===== config.mk =====
export PLATFORM = ihp-sg13g2
export DESIGN_NAME = ps2_rx_event_fifo_flat
export DESIGN_NICKNAME = d
export VERILOG_FILES = /design/src/rtl/ps2_rx_event_fifo_if.sv /design/src/rtl/ps2_rx_event_fifo.sv /design/src/flat_wrapper.sv
export SDC_FILE = /design/constraint.sdc
export NUM_CORES = 1
export LEC_CHECK = 0
export BUFFER_PORTS_ARGS = -buffer_cell sg13g2_buf_1
export CAP_MARGIN = 20
export CORE_MARGIN = 24
export CORE_UTILIZATION = 55
export DETAILED_ROUTE_END_ITERATION = 12
export GPL_ROUTABILITY_DRIVEN = 1
export PLACE_DENSITY = 0.8
export RECOVER_POWER = 25
export SETUP_SLACK_MARGIN = 0.4
export SLEW_MARGIN = 20
export SYNTH_ARGS = -nofsm -noshare
export SYNTH_HDL_FRONTEND = slang
export SYNTH_SLANG_ARGS = --single-unit

===== constraint.sdc =====
create_clock -name clk -period 1.35 [get_ports clk]
set_input_delay 0.0675 -clock clk [delete_from_list [all_inputs] [get_ports clk]]
set_output_delay 0.0675 -clock clk [all_outputs]
set_load 0.01 [all_outputs]

===== src/rtl/ps2_rx_event_fifo_if.sv =====
// ----------------------------------------------------------------------------
// ps2_rx_event_fifo_if
// Key-event stream between the PS/2 receive front end and its consumer.
//   ev_valid : head event present (FIFO non-empty)
//   ev_data  : head event {ext, brk, code[7:0]}
//   ev_ready : consumer takes the head event this cycle
//   ev_count : FIFO occupancy, 0 .. 2^FIFO_AW
// master = event source (receiver), slave = event consumer.
// ----------------------------------------------------------------------------
interface ps2_rx_event_fifo_if #(
  parameter int FIFO_AW = 4
) ();
  logic             ev_valid;
  logic [9:0]       ev_data;
  logic             ev_ready;
  logic [FIFO_AW:0] ev_count;

  modport master (output ev_valid, output ev_data, output ev_count, input ev_ready);
  modport slave  (input ev_valid, input ev_data, input ev_count, output ev_ready);
endinterface


===== src/rtl/ps2_rx_event_fifo.sv =====
// ----------------------------------------------------------------------------
// ps2_rx_event_fifo
// PS/2 keyboard receive front end: synchronises and filters the pins,
// deserialises 11-bit device-to-host frames, folds E0/F0 prefixes into single
// key events, tracks shift/caps-lock, and queues events in a FWFT FIFO.
// Ports:
//   clk, rst          : system clock, synchronous active-high reset
//   ps2_clk_i         : raw PS/2 clock pin (asynchronous)
//   ps2_data_i        : raw PS/2 data pin (asynchronous)
//   ev                : event stream (valid/ready, head data, occupancy)
//   shift, capslock   : modifier state
//   frame_err         : 1-cycle pulse, bad start/parity/stop or timeout
//   overflow          : 1-cycle pulse, event dropped because FIFO was full
// ----------------------------------------------------------------------------
module ps2_rx_event_fifo #(
  parameter int FILTER_LEN     = 8,
  parameter int TIMEOUT_CYCLES = 50000,
  parameter int FIFO_AW        = 4
) (
  input  logic                       clk,
  input  logic                       rst,
  input  logic                       ps2_clk_i,
  input  logic                       ps2_data_i,
  ps2_rx_event_fifo_if.master        ev,
  output logic                       shift,
  output logic                       capslock,
  output logic                       frame_err,
  output logic                       overflow
);

  localparam int               DEPTH   = 1 << FIFO_AW;
  localparam int               FLT_W   = $clog2(FILTER_LEN + 1);
  localparam int               TO_W    = $clog2(TIMEOUT_CYCLES + 1);
  localparam logic [FIFO_AW:0] DEPTH_C = (FIFO_AW + 1)'(DEPTH);
  localparam logic [7:0]       CODE_EXT   = 8'hE0;
  localparam logic [7:0]       CODE_BRK   = 8'hF0;
  localparam logic [7:0]       CODE_LSHFT = 8'h12;
  localparam logic [7:0]       CODE_RSHFT = 8'h59;
  localparam logic [7:0]       CODE_CAPS  = 8'h58;

  // Pin conditioning
  logic             clk_s1_q, clk_s2_q, dat_s1_q, dat_s2_q;
  logic             filt_clk_q;
  logic [FLT_W-1:0] flt_cnt_q;
  logic             flip, fall_edge;

  // The filtered clock flips on the FILTER_LEN-th consecutive differing sample;
  // a flip from high is the falling edge that samples data.
  assign flip      = (clk_s2_q != filt_clk_q) && (flt_cnt_q == FLT_W'(FILTER_LEN - 1));
  assign fall_edge = flip && filt_clk_q;

  always_ff @(posedge clk) begin
    // NOTE: sequential state is assigned with <= so every flop updates from
    // pre-edge values; blocking assignments here would chain the synchroniser.
    if (rst) begin
      clk_s1_q   <= 1'b1;
      clk_s2_q   <= 1'b1;
      dat_s1_q   <= 1'b1;
      dat_s2_q   <= 1'b1;
      filt_clk_q <= 1'b1;
      flt_cnt_q  <= '0;
    end else begin
      clk_s1_q <= ps2_clk_i;
      clk_s2_q <= clk_s1_q;
      dat_s1_q <= ps2_data_i;
      dat_s2_q <= dat_s1_q;
      if (clk_s2_q == filt_clk_q) begin
        flt_cnt_q <= '0;
      end else if (flip) begin
        filt_clk_q <= clk_s2_q;
        flt_cnt_q  <= '0;
      end else begin
        flt_cnt_q <= flt_cnt_q + FLT_W'(1);
      end
    end
  end

  // Deserialiser and timeout
  logic [3:0]      bit_cnt_q;
  logic [9:0]      frame_q;    // {parity, data[7:0], start}
  logic [TO_W-1:0] idle_q;
  logic            byte_valid_q, frame_err_q;
  logic [7:0]      byte_q;
  logic            frame_ok;

  assign frame_ok = !frame_q[0] && dat_s2_q && (^frame_q[9:1]);

  always_ff @(posedge clk) begin
    if (rst) begin
      bit_cnt_q    <= '0;
      frame_q      <= '0;
      idle_q       <= '0;
      byte_valid_q <= 1'b0;
      frame_err_q  <= 1'b0;
      byte_q       <= '0;
    end else begin
      byte_valid_q <= 1'b0;
      frame_err_q  <= 1'b0;
      if (fall_edge) begin
        idle_q <= '0;
        if (bit_cnt_q == 4'd10) begin
          bit_cnt_q <= '0;
          if (frame_ok) begin
            byte_valid_q <= 1'b1;
            byte_q       <= frame_q[8:1];
          end else begin
            frame_err_q <= 1'b1;
          end
        end else begin
          frame_q[bit_cnt_q] <= dat_s2_q;
          bit_cnt_q          <= bit_cnt_q + 4'd1;
        end
      end else if (bit_cnt_q != 4'd0) begin
        if (idle_q == TO_W'(TIMEOUT_CYCLES)) begin
          bit_cnt_q   <= '0;
          idle_q      <= '0;
          frame_err_q <= 1'b1;
        end else begin
          idle_q <= idle_q + TO_W'(1);
        end
      end else begin
        idle_q <= '0;
      end
    end
  end

  // Decoder, modifiers and FIFO control
  logic               ext_q, brk_q;
  logic               held_l_q, held_r_q, caps_q, caps_held_q;
  logic               overflow_q;
  logic [FIFO_AW-1:0] wr_ptr_q, rd_ptr_q;
  logic [FIFO_AW:0]   count_q;
  logic [9:0]         mem_q [DEPTH];
  logic               push_req, push_ok, pop;

  always_comb begin
    // NOTE: every always_comb output gets a default first so no path leaves it
    // unassigned, which would otherwise infer a latch.
    push_req = 1'b0;
    if (byte_valid_q && byte_q != CODE_EXT && byte_q != CODE_BRK) push_req = 1'b1;
    pop     = (count_q != '0) && ev.ev_ready;
    push_ok = push_req && ((count_q < DEPTH_C) || pop);
  end

  always_ff @(posedge clk) begin
    if (rst) begin
      ext_q       <= 1'b0;
      brk_q       <= 1'b0;
      held_l_q    <= 1'b0;
      held_r_q    <= 1'b0;
      caps_q      <= 1'b0;
      caps_held_q <= 1'b0;
      overflow_q  <= 1'b0;
      wr_ptr_q    <= '0;
      rd_ptr_q    <= '0;
      count_q     <= '0;
    end else begin
      overflow_q <= push_req && !push_ok;
      if (frame_err_q || push_req) begin
        ext_q <= 1'b0;
        brk_q <= 1'b0;
      end else if (byte_valid_q) begin
        if (byte_q == CODE_EXT) ext_q <= 1'b1;
        if (byte_q == CODE_BRK) brk_q <= 1'b1;
      end
      // Modifiers follow every emitted non-extended event, even a dropped one.
      if (push_req && !ext_q) begin
        case (byte_q)
          CODE_LSHFT: held_l_q <= !brk_q;
          CODE_RSHFT: held_r_q <= !brk_q;
          CODE_CAPS: begin
            if (!brk_q && !caps_held_q) caps_q <= !caps_q;
            caps_held_q <= !brk_q;
          end
          default: ;
        endcase
      end
      if (push_ok) wr_ptr_q <= wr_ptr_q + FIFO_AW'(1);
      if (pop)     rd_ptr_q <= rd_ptr_q + FIFO_AW'(1);
      case ({push_ok, pop})
        2'b10:   count_q <= count_q + (FIFO_AW + 1)'(1);
        2'b01:   count_q <= count_q - (FIFO_AW + 1)'(1);
        default: ;
      endcase
    end
  end

  // NOTE: storage is not reset; emptiness is defined by the pointers and count,
  // so clearing the array would only add reset fan-out.
  always_ff @(posedge clk) begin
    if (push_ok) mem_q[wr_ptr_q] <= {ext_q, brk_q, byte_q};
  end

  assign ev.ev_valid = (count_q != '0);
  assign ev.ev_data  = mem_q[rd_ptr_q];
  assign ev.ev_count = count_q;
  assign shift       = held_l_q | held_r_q;
  assign capslock    = caps_q;
  assign frame_err   = frame_err_q;
  assign overflow    = overflow_q;

endmodule


===== src/flat_wrapper.sv =====
// flat-port wrapper written by rule: the top's interface ports become plain ports
module ps2_rx_event_fifo_flat 
#(
  parameter int FILTER_LEN     = 8,
  parameter int TIMEOUT_CYCLES = 50000,
  parameter int FIFO_AW        = 4
)
  (clk, rst, ps2_clk_i, ps2_data_i, shift, capslock, frame_err, overflow, ev_ev_valid, ev_ev_data, ev_ev_count, ev_ev_ready);
  ps2_rx_event_fifo_if #(.FIFO_AW(FIFO_AW)) ev_i ();
  input  logic clk;
  input  logic rst;
  input  logic ps2_clk_i;
  input  logic ps2_data_i;
  output logic shift;
  output logic capslock;
  output logic frame_err;
  output logic overflow;
  output wire logic [$bits(ev_i.ev_valid)-1:0] ev_ev_valid;
  output wire logic [$bits(ev_i.ev_data)-1:0] ev_ev_data;
  output wire logic [$bits(ev_i.ev_count)-1:0] ev_ev_count;
  input wire logic [$bits(ev_i.ev_ready)-1:0] ev_ev_ready;
  assign ev_ev_valid = ev_i.ev_valid;
  assign ev_ev_data = ev_i.ev_data;
  assign ev_ev_count = ev_i.ev_count;
  assign ev_i.ev_ready = ev_ev_ready;
  ps2_rx_event_fifo #(.FILTER_LEN(FILTER_LEN), .TIMEOUT_CYCLES(TIMEOUT_CYCLES), .FIFO_AW(FIFO_AW)) u_core (.clk(clk), .rst(rst), .ps2_clk_i(ps2_clk_i), .ps2_data_i(ps2_data_i), .ev(ev_i), .shift(shift), .capslock(capslock), .frame_err(frame_err), .overflow(overflow));
endmodule

==> summary.txt <==
Route
  – DRC Markers: 0
  – DRT Wirelength: 33500 um
  – Vias per cell: 5.71
  – Routed wire per std cell: 26.8 um
  – 1st-iter DRT viols: 355
  – Drt first pass iters: 4
  – Final ANT Viol Nets: 0
  – Via count: 7148

Layout
  – Commonest non-fill, non-tap cell in the layout: tiehi
  – Post-route cell area: 26000 um2
  – Ant diodes: 0
  – Share of post-route cells with drive strength above 1: 0.185
  – # nets final: 1255
  – P&R area growth vs syn: 26.7%
  – Non-Filler Instances: 1252
  – Most frequent cells in the layout: tiehi (233), dfrbpq_1 (212), mux2_1 (178)

STA
  – RSZ-0062 raised after global routing: true
  – Worst clock skew: 0.00781 ns
  – Hold slack: 0.0501 ns
  – Period utilization: 1.02
  – Minimum clock period: 1.37 ns
  – Max Fclk: 730 MHz
  – Max-fanout violation count: 0
  – Worst slew margin: 0.858
  – Fin. Hold Viols: 0
  – Setup-failing EPs final: 1
  – TNS Setup: -0.0204 ns
  – Final slew viol count: 0
  – Tightest Pin Transition: 0.357 ns
  – Worst setup margin: -0.0204 ns

Hold path
  – Hold Path Sink: u_core.ext_q$_SDFFE_PP0P_
  – Hold Crit Start: rst
  – Tightest Hold Check Type: input port to flip-flop
  – Hold depth: 2

Clock network
  – CTS Root Cell: buf_8
  – Num CTS Buffers: 39
  – Clock transition at path regs: 0.03 ns
  – Clk buf depth: 3
  – Clock Sinks: 233
  – CTS H-tree lvls: 3
  – Clock latency on the worst-skew pair: 0.29 ns
  – CTS tree: built

Logic synthesis
  – Post-Synthesis Cells: 843
  – Unique masters post-synth: 40
  – Synthesized area per cell: 24.3 um2
  – Synth warn: 1
  – Post-Syn Area: 20500 um2
  – Flops & latches, synth: 233
  – Sequential area share after synthesis: 0.556

Floorplanning
  – N_taps: 0
  – Core ar.: 36500 um2
  – Die Footprint: 58200 um2
  – FP Rows: 50
  – Die Ht: 241 um
  – Ports: 25
  – Initial Util: 0.563
  – Die X: 241 um

Critical path
  – Reg2Reg Depth: 8
  – Startpoint Class: flip-flop
  – Reg2reg setup slack: -0.02 ns
  – Top fanout value on the critical path: 4
  – Crit. End Element: flip-flop
  – Critical Path RT: 1.51 ns
  – Reg2Reg Capture Point: u_core.bit_cnt_q[1]$_SDFFE_PP0P_
  – Arrival @ worst endpoint: 1.53 ns
  – Setup CP Type: flip-flop to flip-flop
  – RR Startpoint: u_core.filt_clk_q$_SDFFE_PP1P_

Global routing
  – Vias in the first global route: 7650
  – GRT Resource Usage Total: 0.0746
  – Largest net degree at the start of global routing: 9
  – Initial antenna violation count: 0
  – First-pass GRT wire length: 51700 um
  – GR Overflow Total: 0

Placed design
  – Placed cell area: 22600 um2
  – Placed cell count: 1138
  – Post-DP HPWL: 23600 um
  – I/O Buffers: 24
  – Final GP Congestion: 0.481

Outcome
  – Failing checks: negative setup slack
  – Status: complete, but fails checks

Run
  – Max Cap Viol: 0

Power and ir drop
  – Maximum VDD drop: 7570 uV
  – Power Density: 597 nW/um2
  – Leakage: 867 nW
-- power by group --
part	internal [mW]	total, mW	switching, mW
combinational	0.0185	0.127	0.109
clock	4.03	6.05	2.01
sequential	9.35	9.35	0.00239
total	13.4	15.5	2.12
-- cells by family after synthesis --
| logic type | count (synthesis) | share of synthesized area |
|---|---|---|
| other | 1 | 0.000354 |
| multiplexers | 229 | 0.251 |
| XOR/XNOR | 33 | 0.0233 |
| buffers and inverters | 94 | 0.0478 |
| AO/OA/AOI/OAI | 35 | 0.0164 |
| AND/OR/NAND/NOR | 218 | 0.105 |
| flip-flops | 233 | 0.556 |
-- repair_timing --
item | in CTS | in global routing
hold buffers | 2 | 0
setup buffers | 47 | 22
hold endpoints to repair | 2 | 0
pin swaps | 37 | 39
cloned | 0 | 0
endpoints found under the setup margin | 229 | 235
gates resized for setup | 150 | 64
-- worst max-delay path by stage --
stage	from	to	slack [ns]	cells after the start
6_report	u_core.filt_clk_q$_SDFFE_PP1P_	u_core.bit_cnt_q[1]$_SDFFE_PP0P_	-0.02	8
5_1_grt	u_core.filt_clk_q$_SDFFE_PP1P_	u_core.bit_cnt_q[1]$_SDFFE_PP0P_	-0.08	8
4_1_cts	flip-flop	ev_ev_data[4]	-0.02	5
3_5_place_dp	u_core.byte_q[6]$_SDFFE_PP0P_	u_core.mem_q[4][5]$_DFFE_PP_	-0.01	7
3_3_place_gp	u_core.byte_q[6]$_SDFFE_PP0P_	u_core.mem_q[9][7]$_DFFE_PP_	0.01	7
2_1_floorplan	u_core.flt_cnt_q[0]$_SDFF_PP0_	u_core.byte_q[7]$_SDFFE_PP0P_	0.16	8
-- critical path, cell delays in order (launching register included) --
cell and delay, ns:
dfrbpq_1 0.20, nor2b_1 0.15, buf_1 0.09, buf_1 0.08, dlygate4sd2_1 0.21, nand3_1 0.20
nor3_2 0.13, o21ai_1 0.11, a21oi_1 0.08
-- synthesized netlist by cell type --
cell	n	area [um2]
buf_8	13	307
mux2_1	178	3230
or3_1	2	25.4
a221oi_1	1	14.5
nand3b_1	3	38.1
a21oi_1	20	181
nor3_2	9	147
mux2_2	1	20.0
xor2_1	10	145
nand3_1	19	172
buf_2	14	127
a21o_1	1	12.7
a21oi_2	1	14.5
dfrbpq_1	233	11400
nand2b_1	13	118
nand2_1	26	189
or2_1	11	99.8
inv_1	18	98.0
nor2b_2	2	25.4
buf_1	35	254
xnor2_1	23	334
nand2b_2	2	29.0
nand2_2	2	21.8
a22oi_1	2	21.7
and3_1	4	50.8
and3_2	1	12.7
nor4_1	5	54.4
nand4_1	8	87.1
and2_1	12	109
nor2b_1	20	181
nor4_2	10	218
buf_4	13	189
or4_1	2	29.0
o21ai_1	10	90.7
inv_2	1	7.26
nor2_1	48	348
and4_1	4	58.1
mux4_1	50	1910
nor3_1	15	136
tiehi	1	7.26
-- flip-flops by register name, indices dropped and copies added, names as in the netlist, 4 cells and up, named ones only --
| signal | count |
|---|---|
| u_core.byte_q | 8 |
| u_core.rd_ptr_q | 4 |
| u_core.flt_cnt_q | 4 |
| u_core.bit_cnt_q | 4 |
| u_core.wr_ptr_q | 4 |
| u_core.idle_q | 16 |
| u_core.ev.ev_count | 5 |
| u_core.mem_q | 160 |
| u_core.frame_q | 10 |
-- metal layers --
layer	wire length, um	vias to the layer above	track usage	share of wire
Metal5	7	-	0	0.00021
Metal4	489	4	0	0.015
Metal3	14000	110	0.118	0.42
Metal2	19000	3210	0.188	0.57
Metal1	-	3824	-	-
-- per-stage QoR --
| step | setup WS (ns) | total power, mW | utilization |
|---|---|---|---|
| 2_1_floorplan | 0.164 | 9.51 | - |
| 3_3_place_gp | 0.0133 | 9.53 | 0.620 |
| 3_5_place_dp | -0.0118 | 9.53 | 0.620 |
| 4_1_cts | -0.0167 | 15.6 | 0.700 |
| 5_1_grt | -0.0849 | 15.9 | 0.713 |
| 6_report | -0.0204 | 15.5 | 0.713 |
-- final cells by class --
| type | instances | area, um2 |
|---|---|---|
| Sequential cell | 233 | 11500 |
| Fill cell | 1435 | 10500 |
| Multi-Input combinational cell | 515 | 8340 |
| Timing Repair Buffer | 209 | 2690 |
| Clock buffer | 42 | 1710 |
| Tie cell | 233 | 1690 |
| Inverter | 19 | 107 |
| Clock inverter | 1 | 5.44 |
(Power assumes the default switching activity.)
